**src/rtl/pc_fetch_ctrl.sv**
```systemverilog
// pc_fetch_ctrl: owns the PC and runs single-outstanding imem fetches into a one-entry IF/ID slot (option: PC_MISALIGN_FAULT_EN).
// Latency: gnt in cycle 0, rvalid in cycle 1, if_valid in cycle 2; at most one instruction every two cycles.
// Backpressure: no request is issued while the slot is full and if_ready is low; pc and outputs hold.
module pc_fetch_ctrl #(
    parameter int              XLEN         = 32,
    parameter logic [XLEN-1:0] RESET_VECTOR = 32'h0000_0000,
    parameter int              INSTR_BYTES  = 4
) (
    input  logic            clk,
    input  logic            reset_n,
    input  logic            redirect_valid,
    input  logic [XLEN-1:0] redirect_pc,
    output logic            imem_req,
    output logic [XLEN-1:0] imem_addr,
    input  logic            imem_gnt,
    input  logic            imem_rvalid,
    input  logic [31:0]     imem_rdata,
    output logic            if_valid,
    input  logic            if_ready,
    output logic [XLEN-1:0] if_pc,
    output logic [31:0]     if_instr,
    output logic            if_misaligned
);

`ifdef PC_MISALIGN_FAULT_EN
    localparam bit FAULT_EN = 1'b1;
`else
    localparam bit FAULT_EN = 1'b0;
`endif

    localparam logic [31:0] NOP = 32'h0000_0013;

    typedef enum logic [1:0] {IDLE, REQ, WAIT, DRAIN} state_t;

    state_t          state;
    logic [XLEN-1:0] pc;
    logic            mis_q;
    logic            halt;
    logic            fault_pend;
    logic [XLEN-1:0] redir_tgt;
    logic            redir_mis;
    logic            gnt_acc;

    always_comb begin
        redir_mis = 1'b0;
        redir_tgt = {redirect_pc[XLEN-1:2], 2'b00};
        if (FAULT_EN) begin
            redir_mis = |redirect_pc[1:0];
            redir_tgt = redirect_pc;
        end
    end

    // A request goes out only if the slot is empty or being drained this cycle.
    assign imem_req      = (state == REQ) && (!if_valid || if_ready);
    assign imem_addr     = pc;
    assign gnt_acc       = imem_req && imem_gnt;
    assign if_misaligned = FAULT_EN ? mis_q : 1'b0;

    always_ff @(posedge clk or negedge reset_n) begin
        if (!reset_n) begin
            state      <= IDLE;
            pc         <= RESET_VECTOR;
            if_valid   <= 1'b0;
            if_pc      <= '0;
            if_instr   <= '0;
            mis_q      <= 1'b0;
            halt       <= 1'b0;
            fault_pend <= 1'b0;
        end else begin
            if (if_valid && if_ready)
                if_valid <= 1'b0;

            if (redirect_valid) begin
                // A grant or an unanswered request still owes a response, so drain it first.
                pc         <= redir_tgt;
                if_valid   <= 1'b0;
                mis_q      <= 1'b0;
                halt       <= redir_mis;
                fault_pend <= redir_mis;
                case (state)
                    IDLE:        state <= redir_mis ? IDLE : REQ;
                    REQ:         state <= gnt_acc ? DRAIN : (redir_mis ? IDLE : REQ);
                    WAIT, DRAIN: state <= imem_rvalid ? (redir_mis ? IDLE : REQ) : DRAIN;
                    default:     state <= IDLE;
                endcase
            end else begin
                case (state)
                    IDLE: begin
                        if (fault_pend) begin
                            if_valid   <= 1'b1;
                            if_pc      <= pc;
                            if_instr   <= NOP;
                            mis_q      <= 1'b1;
                            fault_pend <= 1'b0;
                        end else if (!halt) begin
                            state <= REQ;
                        end
                    end
                    REQ: begin
                        if (gnt_acc)
                            state <= WAIT;
                    end
                    WAIT: begin
                        if (imem_rvalid) begin
                            if_valid <= 1'b1;
                            if_pc    <= pc;
                            if_instr <= imem_rdata;
                            mis_q    <= 1'b0;
                            pc       <= pc + XLEN'(INSTR_BYTES);
                            state    <= REQ;
                        end
                    end
                    DRAIN: begin
                        if (imem_rvalid)
                            state <= halt ? IDLE : REQ;
                    end
                    default: state <= IDLE;
                endcase
            end
        end
    end

endmodule

```
**config.mk**
```make
export PLATFORM = ihp-sg13g2
export DESIGN_NAME = pc_fetch_ctrl
export DESIGN_NICKNAME = d
export VERILOG_FILES = /design/src/rtl/pc_fetch_ctrl.sv
export SDC_FILE = /design/constraint.sdc
export NUM_CORES = 1
export LEC_CHECK = 0
export ABC_AREA = 1
export BUFFER_PORTS_ARGS = -buffer_cell sg13g2_buf_1
export CORE_UTILIZATION = 54
export CTS_CLUSTER_DIAMETER = 50
export DETAILED_ROUTE_END_ITERATION = 16
export PLACE_DENSITY = 0.84
export SKIP_CTS_REPAIR_TIMING = 1
export SYNTH_ARGS = -nofsm -noshare
export SYNTH_HDL_FRONTEND = slang
export SYNTH_SLANG_ARGS = --single-unit
```
**constraint.sdc**
```tcl
create_clock -name clk -period 4.3 [get_ports clk]
set_input_delay 0.215 -clock clk [delete_from_list [all_inputs] [get_ports clk]]
set_output_delay 0.215 -clock clk [all_outputs]
set_load 0.02 [all_outputs]
```
* Word-level counts from Yosys, hierarchy flattened
Index checks and enable logic that the tools add are counted.
** Storage, ports and cells
- Memory bits (writable) :: 0
- Output and inout port bits :: 99
- Memory bits (read-only) :: 0
- Register bits :: 100
- Bits in latches :: 0
- Memories kept :: 0
** Cells by class
- Reductions and logical operators :: 14
- Muxes and demuxes :: 24
- Div/mod/pow operators :: 0
- Shifts and indexed selects :: 0
- Eq/ne operators :: 9
- Add/subtract/negate cells :: 1
- Bitwise operators :: 1
- Multipliers :: 0
- $lt $le $gt $ge :: 0
** Operators by type and width (number)
- $mux 32 :: 7
- $pmux 32 s2 :: 2
- $add 32x3->32 const B :: 1
- $mux 2 :: 6
- $ne 3x3->1 const B :: 4
- $pmux 2 s3 :: 2
- $reduce_and 4->1 :: 2
- $reduce_bool 2->1 :: 4
- $mux 1 :: 6
- $eq 2x2->1 const B :: 2
- $ne 2x2->1 const B :: 2
- $logic_and 1x1->1 :: 3
- $eq 2x1->1 const B :: 1
- $logic_not 2->1 :: 1
- $pmux 1 s2 :: 1
- $reduce_and 2->1 :: 1
- $reduce_or 2->1 :: 1
- $logic_not 1->1 :: 1
- $logic_or 1x1->1 :: 1
- $not 1->1 :: 1

* Depth between registers and ports, before layout
Gate-level depths: netlist (run 1).
- Depth after elaboration :: 7
- Depth in mapped cells :: 14
- Depth with buffers taken out :: 14

* Worst setup path before layout (run 1)
Ideal clock, no wire load.
- Path type :: register -> register
- Start :: register pc[2], in the netlist imem_addr[2]
- End :: register pc[26], in the netlist imem_addr[26]
- Path buffers :: 0
- Arrival time :: 1.920 ns
- Setup time :: 0.128 ns
- Clock period less this slack :: 2.048 ns
- Cell stages (with the launch flop) :: 14
- Data required time :: 4.172 ns
- Path slack :: 2.252 ns
- Cells stage by stage :: dfrbpq_1 > nand3_1 > nor3_2 > nand4_1 > nor3_2 > nand4_1 > nor3_2 > nand4_1 > nor3_2 > nand4_1 > nor3_2 > nor2_1 > o21ai_1 > nand3_1
** On the way
- Cells in the longest elaborated chain, start to end :: 4
** RTL lines
- start, declared :: RTL line 36 : logic [XLEN-1:0] pc;
- start signal, assigned :: RTL line 75 : pc <= redir_tgt;
- start signal, assigned :: RTL line 109 : pc <= pc + XLEN'(INSTR_BYTES);
- $add 32x3->32 :: RTL line 109
- $mux 32 :: RTL line 104 : if (imem_rvalid) begin
- $mux 32 :: RTL line 87 : case (state)
- $mux 32 :: RTL line 73 : if (redirect_valid) begin
Every way passes these cells. The select of a mux whose other input is x is not followed.
A chain may end at the register's enable or synchronous reset.

* Final worst setup path (run 1)
- Start :: register pc[2], in the netlist imem_addr[2]
- End :: register pc[29], in the netlist imem_addr[29]
The elaborated chain is that of the path after synthesis.

==> results_dict.tcl, run 1 <==
set metrics [dict create \
    cts_buffer_depth 2 \
    violations "fanout limit" \
    wl_per_cell_um 27.0 \
    netlist_area_um2 7720 \
    synth-xor-area-share 0.00940 \
    antenna_cells 0 \
    crit_type "reg2reg" \
    wirelength_um 16800 \
    min_to "if_instr[7]" \
    vias 3684 \
    required_ps 4510 \
    hold_start "imem_rdata[7]" \
    synth_cell_type_count 19 \
    cts-htree-levels 4 \
    cap_violations 0 \
    fin_crit_ps 2510 \
    final_common_cell "buf_1" \
    final_nets 694 \
    grt_pass1_wl_um 26500 \
    critPathCaptureType "flip-flop" \
    status "finished, violations left" \
    dr.pass1.iters 4 \
    reg2reg_to "imem_addr[29]" \
    period_share 0.583 \
    root_buffer "buf_4" \
    cts_tree "done" \
    yosysSeqAreaShare 0.603 \
    synthDominantCellAreaShare 0.603 \
    slew_violations 0 \
    dieHeight_um 155 \
    io_pins 169 \
    layout_common_cells "buf_1 (202), dfrbpq_1 (95), nand2_1 (69)" \
    initialDrtViolationCount 180 \
    syn2layout_area_growth_pct 22.2 \
    antenna_found_initial 0 \
    hold_violations 0 \
    groute.usage.overall 0.0974 \
    power_mw 2.99 \
    dieArea_um2 23900 \
    routed_via_density 5.91 \
    post-route-util 0.676 \
    finClkSkew_ps 5.27 \
    routabilityCongestion 0.544 \
    grt_overflow_total 0 \
    path_clk_slew_ps 40 \
    drc 0 \
    synthMuxAreaShare 0.0752 \
    critPathMaxFanout 6 \
    layout-drive-gt1-share 0.0433 \
    r2r_slack_ps 1790 \
    rsz0062_at_grt "false" \
    ir_drop_v 0.00580 \
    port_buffers 161 \
    holdWs_ps 73.6 \
    setup_tns_ps 0 \
    fmax_ghz 0.399 \
    ys_ff_latch 95 \
    synth-simple-area-share 0.189 \
    p_leak_nw 339 \
    synth_comb_area_leader "simple AND/OR/NAND/NOR gates" \
    hold_path.class "in2reg" \
    ant_nets 0 \
    fp-row-count 31 \
    powerDensity_nw_per_um2 317 \
    cp.arrival_ps 2720 \
    drv_fanout 1 \
    grt_max_degree 17 \
    yosysTopAreaCell "dfrbpq_1" \
    ff2ff_path_depth 13 \
    syn_avg_cell_area_um2 18.2 \
    timing.slew.headroom 0.890 \
    taps 0 \
    core_um2 13900 \
    numCtsBuffers 17 \
    worstMarginPinSlew_ps 276 \
    synth_compound_area_frac 0.0744 \
    synth_warnings 1 \
    holdPathStages 2 \
    start_kind "flip-flop" \
    grt_pass1_vias 3781 \
    insertion_delay_ps 330 \
    cts_sinks 95 \
    hpwl_um 13600 \
    initial_core_util 0.554 \
    setup_viol 0 \
    die_x_um 155 \
    timing.rr.start "imem_addr[2]" \
    synth_area_leaders "dfrbpq_1 (60%), mux2_1 (7.5%), nand2_1 (6.5%), nand3_1 (4.2%), a21oi_1 (4.1%)" \
    synth_cells 424 \
]
[cells in the mapped netlist]
cell,instances
mux2_1,32
o21ai_1,9
buf_1,25
dfrbpq_1,95
nand3_1,36
nand2_1,69
inv_1,35
nand2b_1,5
a21oi_1,35
tielo,1
nand3b_1,2
a21o_1,1
nor2_1,36
nor2b_1,1
nor3_2,10
xnor2_1,5
a22oi_1,15
nor3_1,1
nand4_1,11
[kinds of logic (layout without fill, tap and decap cells)]
| family | Yosys count | in the layout |
|---|---|---|
| compound gates | 60 | 60 |
| flops | 95 | 95 |
| other cells | 1 | 5 |
| buf+inv | 60 | 255 |
| simple gates | 171 | 171 |
| mux | 32 | 32 |
| xor+xnor | 5 | 5 |
[how the worst max path moves through the flow]
stage / from / end / cells after the start
2_1_floorplan: imem_addr[2] / imem_addr[26] / 13
3_3_place_gp: imem_addr[2] / imem_addr[29] / 13
6_report: imem_addr[2] / imem_addr[29] / 13
3_5_place_dp: imem_addr[2] / imem_addr[26] / 13
5_1_grt: imem_addr[2] / imem_addr[31] / 12
4_1_cts: imem_addr[2] / imem_addr[29] / 13
[metal layers]
metal / vias to the layer above / GRT usage / routed length [um]
Metal1: 1902 / - / -
Metal2: 1720 / 0.240 / 8510
Metal3: 62 / 0.158 / 7940
Metal4: 0 / 0.00192 / 404
Metal5: - / 0 / 0
[cell type report]
| cell class | count | area (um^2) |
|---|---|---|
| clock buffer | 17 | 392 |
| clock inverter | 1 | 5.44 |
| fill | 653 | 4520 |
| inverter | 35 | 191 |
| multi-input combinational | 268 | 2690 |
| sequential | 95 | 4650 |
| tie | 5 | 36.3 |
| timing repair buffer | 202 | 1470 |
[critical path: stages (launching register included)]
cell      delay (ps)
dfrbpq_1         230
nand3_1          190
nor3_2           170
nand4_1          230
nor3_2           140
nand4_1          230
nor3_2           170
nand4_1          240
nor3_2           150
nand4_1          260
nor3_2           170
a21oi_1          110
nand2_1           50
nand2_1           40
[per-stage QoR]
stage	setup WS, ps	area (um^2)	cells
6_report	1790	9430	623
5_1_grt	1440	9430	623
4_1_cts	1850	9430	623
3_5_place_dp	1860	9040	605
3_3_place_gp	1960	9040	605
2_1_floorplan	2250	7750	428
[sequential cells by signal, indices dropped and copies added, names as in the netlist]
register	cells
if_instr	32
if_pc	30
imem_addr	30
state	2
if_valid	1
[power breakdown]
group / switching, mW / internal [mW]
Combinational: 0.459 / 0.266
Sequential: 0.124 / 1.65
Clock: 0.205 / 0.281
(Power assumes the default switching activity.)
==> run 2: changes to the inputs <==
--- a/config.mk
+++ b/config.mk
@@ -7,10 +7,10 @@
 export LEC_CHECK = 0
 export ABC_AREA = 1
 export BUFFER_PORTS_ARGS = -buffer_cell sg13g2_buf_1
-export CORE_UTILIZATION = 54
+export CORE_UTILIZATION = 50
 export CTS_CLUSTER_DIAMETER = 50
 export DETAILED_ROUTE_END_ITERATION = 16
-export PLACE_DENSITY = 0.84
+export PLACE_DENSITY = 0.78
 export SKIP_CTS_REPAIR_TIMING = 1
 export SYNTH_ARGS = -nofsm -noshare
 export SYNTH_HDL_FRONTEND = slang
==> constraint.sdc (replaced) <==
create_clock -name clk -period 2.5 [get_ports clk]
set_input_delay 0.125 -clock clk [delete_from_list [all_inputs] [get_ports clk]]
set_output_delay 0.125 -clock clk [all_outputs]
set_load 0.02 [all_outputs]
==> run 2 against run 1 <==
The run still ends with fanout limit unresolved. Critical path depth is 2 higher. Sequential power is 72% higher. Core utilization is 2.4 points higher. Total power is 74% higher. Largest cell class unchanged. Critical endpoint is now imem_addr[26]. Sequential cell count stayed put. Non-clock buffer count is 79 higher.
==> results_dict.tcl, run 2 (synthesized netlist as in run 1, its figures left out) <==
set metrics [dict create \
    status "finished, violations left" \
    violations "fanout limit" \
    final_cell_area_um2 10500 \
    path_buf_inv 2 \
    initialDrtViolationCount 241 \
    hpwl_um 13500 \
    place_inst 607 \
    core_um2 15000 \
    hold_violations 0 \
    power_mw 5.21 \
    p_leak_nw 357 \
    critPathMaxFanout 5 \
    cp.arrival_ps 2530 \
    crit_family "simple AND/OR/NAND/NOR gates" \
    ir_drop_v 0.00743 \
    drc 0 \
    grt_pass1_wl_um 25400 \
    cts_tree "done" \
    grt.metal4_usage 0.00107 \
    globalRoutemetal2Util 0.211 \
    regMostFlops "if_instr" \
    vias 3957 \
    wirelength_um 18800 \
    cts-htree-levels 4 \
    numCtsBuffers 17 \
    ant_nets 0 \
    fillCellCount 664 \
    fmax_ghz 0.430 \
    cap_violations 0 \
    grt_overflow_total 0 \
    dieArea_um2 25400 \
    grt_most_used_layer "Metal2" \
    fp-row-count 32 \
    required_ps 2710 \
    die_x_um 159 \
    cts_sinks 95 \
    routabilityCongestion 0.573 \
    antenna_found_initial 0 \
    initial_core_util 0.516 \
    io_pins 169 \
    cts_buffer_depth 2 \
    fin_crit_ps 2320 \
    wl_per_cell_um 26.7 \
    slowest_stage "dfrbpq_1" \
    grt_pass1_vias 3709 \
    layout-drive-gt1-share 0.0484 \
    powerDensity_nw_per_um2 496 \
    path_clk_slew_ps 30 \
    largest_reg_flops 32 \
    final_nets 773 \
    port_buffers 161 \
    hold_path.class "in2reg" \
    slew_violations 0 \
    taps 0 \
    insertion_delay_ps 330 \
    final_cells 702 \
    dieHeight_um 159 \
    drv_fanout 1 \
    routed_via_density 5.64 \
    setup_viol 0 \
    dr.pass1.iters 4 \
    timing.slew.headroom 0.852 \
    post_dp_cell_area_um2 9050 \
    groute.usage.overall 0.0881 \
    start_kind "flip-flop" \
    path_cells "nand3_1, nor3_2, nand4_1, buf_2, nor3_2, nand4_1, nor3_2, nand4_1, buf_2, nor3_2, nand4_1, nor3_2, nor2_1, o21ai_1, nand3_1" \
    period_share 0.929 \
    root_buffer "buf_4" \
    cpPeakStageDelay_ps 220 \
    final_common_cell "buf_1" \
    post-route-util 0.701 \
    cpMostUsedCell "nor3_2" \
    use_metal3 0.147 \
    layout_common_cells "buf_1 (224), dfrbpq_1 (94), nand2_1 (69), dlygate4sd3_1 (51)" \
    syn2layout_area_growth_pct 35.9 \
    grt_max_degree 17 \
    worstMarginPinSlew_ps 371 \
    antenna_cells 0 \
    crit_type "reg2reg" \
    setup_tns_ps 0 \
    finClkSkew_ps 7.74 \
    critPathCaptureType "flip-flop" \
]
## run 2: area by class of cell
type                       count  area (um^2)  share of cell area
timing repair buffer         281         2530               0.241
clock buffer                  17          392              0.0373
multi-input combinational    268         2690               0.256
inverter                      35          191              0.0182
clock inverter                 1         5.44            0.000519
tie                            5         36.3             0.00346
sequential                    95         4660               0.444
## run 2: layer usage
| layer | vias up | wire (um) | share of wire |
|---|---|---|---|
| Metal5 | - | 0 | 0 |
| Metal4 | 0 | 316 | 0.017 |
| Metal3 | 80 | 8320 | 0.44 |
| Metal2 | 1817 | 10100 | 0.54 |
| Metal1 | 2060 | - | - |
## run 2: worst paths after layout
| kind | start | end | slack, ps | depth (start not counted) |
|---|---|---|---|---|
| min | redirect_pc[25] | imem_addr[25] | 5 | 3 |
| max | imem_addr[3] | imem_addr[26] | 180 | 15 |
| min in group asynchronous | reset_n | imem_addr[2] | 250 | 2 |
| min reg2reg | if_pc[8] | if_pc[8] | 300 | 2 |
| max in group asynchronous | reset_n | if_instr[27] | 1740 | 4 |
| max reg2reg | imem_addr[3] | imem_addr[26] | 180 | 15 |
## run 2: tightest hold or removal path, stage by stage
cell and delay, ps:
buf_1 50, a22oi_1 70, o21ai_1 40
## run 2: where the power goes
part	switching [mW]	internal, mW
logic	0.804	0.508
registers	0.214	2.84
clock network	0.355	0.483
total	1.37	3.83
## run 2: stage by stage
| step | worst slack [ps] | hold WS, ps |
|---|---|---|
| after floorplan | 452 | 199 |
| after global placement | 207 | 279 |
| after detailed placement | 47.0 | 292 |
| after CTS | 50.3 | -33.7 |
| after global routing | -29.9 | 0.766 |
| final | 177 | 4.92 |
==> run 3: changes to the inputs <==
--- a/config.mk
+++ b/config.mk
@@ -6,11 +6,11 @@
 export NUM_CORES = 1
 export LEC_CHECK = 0
 export ABC_AREA = 1
-export BUFFER_PORTS_ARGS = -buffer_cell sg13g2_buf_1
-export CORE_UTILIZATION = 50
+export CORE_UTILIZATION = 60
 export CTS_CLUSTER_DIAMETER = 50
 export DETAILED_ROUTE_END_ITERATION = 16
-export PLACE_DENSITY = 0.78
+export DONT_BUFFER_PORTS = 1
+export PLACE_DENSITY = 0.77
 export SKIP_CTS_REPAIR_TIMING = 1
 export SYNTH_ARGS = -nofsm -noshare
 export SYNTH_HDL_FRONTEND = slang
==> run 3 against run 2 <==
The flow still finishes with violations (fanout limit). Maximum frequency shrank 2.0%. Total power is 4.5% lower. Highest routed layer unchanged. Count of clock-buffer cells in the layout is the same. Clock power is 0.7% higher.
==> results_dict.tcl, run 3 (synthesized netlist as in run 1, its figures left out) <==
set metrics [dict create \
    antenna_cells 0 \
    powerDensity_nw_per_um2 526 \
    insertion_delay_ps 340 \
    port_buffers 0 \
    critPathMaxFanout 5 \
    cap_violations 0 \
    start_kind "flip-flop" \
    drv_fanout 4 \
    syn2layout_area_growth_pct 22.4 \
    r2r_slack_ps 130 \
    die_x_um 148 \
    fin_crit_ps 2370 \
    hold_violations 0 \
    wl_metal2_um 9220 \
    wirelength_um 16900 \
    wl_per_cell_um 31.9 \
    final_common_cell "dfrbpq_1" \
    cts_sinks 95 \
    taps 0 \
    holdWs_ps 63.0 \
    post-route-util 0.765 \
    cts-htree-levels 4 \
    slew_violations 0 \
    hold_path.class "in2reg" \
    initial_core_util 0.625 \
    period_share 0.948 \
    cts_tree "done" \
    grt_pass1_vias 3131 \
    highest_layer "Metal4" \
    power_mw 4.97 \
    dr.pass1.iters 4 \
    ir_drop_v 0.0128 \
    routabilityCongestion 0.529 \
    critPathCaptureType "flip-flop" \
    layout-drive-gt1-share 0.0660 \
    io_pins 169 \
    numCtsBuffers 17 \
    cts_buffer_depth 2 \
    dieArea_um2 22000 \
    routed_via_density 6.46 \
    ant_nets 0 \
    hpwl_um 11200 \
    status "finished, violations left" \
    layout_common_cells "dfrbpq_1 (95), nand2_1 (68), dlygate4sd3_1 (67)" \
    crit_type "reg2reg" \
    fp-row-count 29 \
    drc 0 \
    vias 3423 \
    regMostFlops "if_instr" \
    initialDrtViolationCount 193 \
    grt_overflow_total 0 \
    setup_viol 0 \
    antenna_found_initial 0 \
    violations "fanout limit" \
    p_leak_nw 264 \
    path_clk_slew_ps 40 \
    wl_metal3_um 7410 \
    largest_reg_flops 32 \
    final_nets 601 \
    fmax_ghz 0.422 \
    dieHeight_um 148 \
    root_buffer "buf_4" \
    groute.usage.overall 0.0906 \
    required_ps 2700 \
    grt_pass1_wl_um 22200 \
    core_um2 12400 \
    finClkSkew_ps 8.53 \
    cp.arrival_ps 2570 \
    timing.slew.headroom 0.727 \
    wl_metal4_um 264 \
    grt_max_degree 96 \
    worstMarginPinSlew_ps 686 \
]
## run 3: layout make-up
type	instances	area [um^2]
clock buffer	17	392
clock inverter	1	5.44
fill	450	2910
inverter	35	191
multi-input combinational	268	2690
sequential	95	4650
tie	5	36.3
timing repair buffer	109	1480
## run 3: power breakdown
group	switching, mW	internal, mW
sequential	0.628	2.85
combinational	0.318	0.336
clock	0.361	0.484
total	1.31	3.67
## run 3: worst paths after layout
check	start	to	depth (start not counted)
worst max-delay path	imem_addr[3]	imem_addr[26]	16
worst min-delay path	redirect_valid	imem_addr[2]	3
worst max register to register	imem_addr[3]	imem_addr[26]	16
worst min register to register	imem_addr[26]	if_pc[26]	2
max in group asynchronous	reset_n	if_instr[10]	3
min in group asynchronous	reset_n	imem_addr[17]	2
## run 3: stage by stage
step	setup WS, ps	instances	TNS (ps)	instance area, um^2
6_report	130	530	0	9450
5_1_grt	-79.4	530	-237	9450
4_1_cts	65.4	449	0	8170
3_5_place_dp	77.9	431	0	7770
3_3_place_gp	190	431	0	7770
2_1_floorplan	452	428	0	7750
## run 3: critical path, cell delays in order (launching register included)
cell and delay, ps:
dfrbpq_1 240, nand3_1 190, nor3_2 160, nand4_1 120, buf_2 120, nor3_2 110, nand4_1 210, nor3_2 160
nand4_1 130, buf_2 120, nor3_2 110, nand4_1 130, buf_2 130, nor3_2 110, nor2_1 60, o21ai_1 50
nand3_1 90
## run 3: per-layer routing
layer | GRT usage | up-vias
Metal2 | 0.218 | 1648
Metal4 | 0 | 0
Metal5 | 0 | -
Metal3 | 0.151 | 61
Metal1 | - | 1714
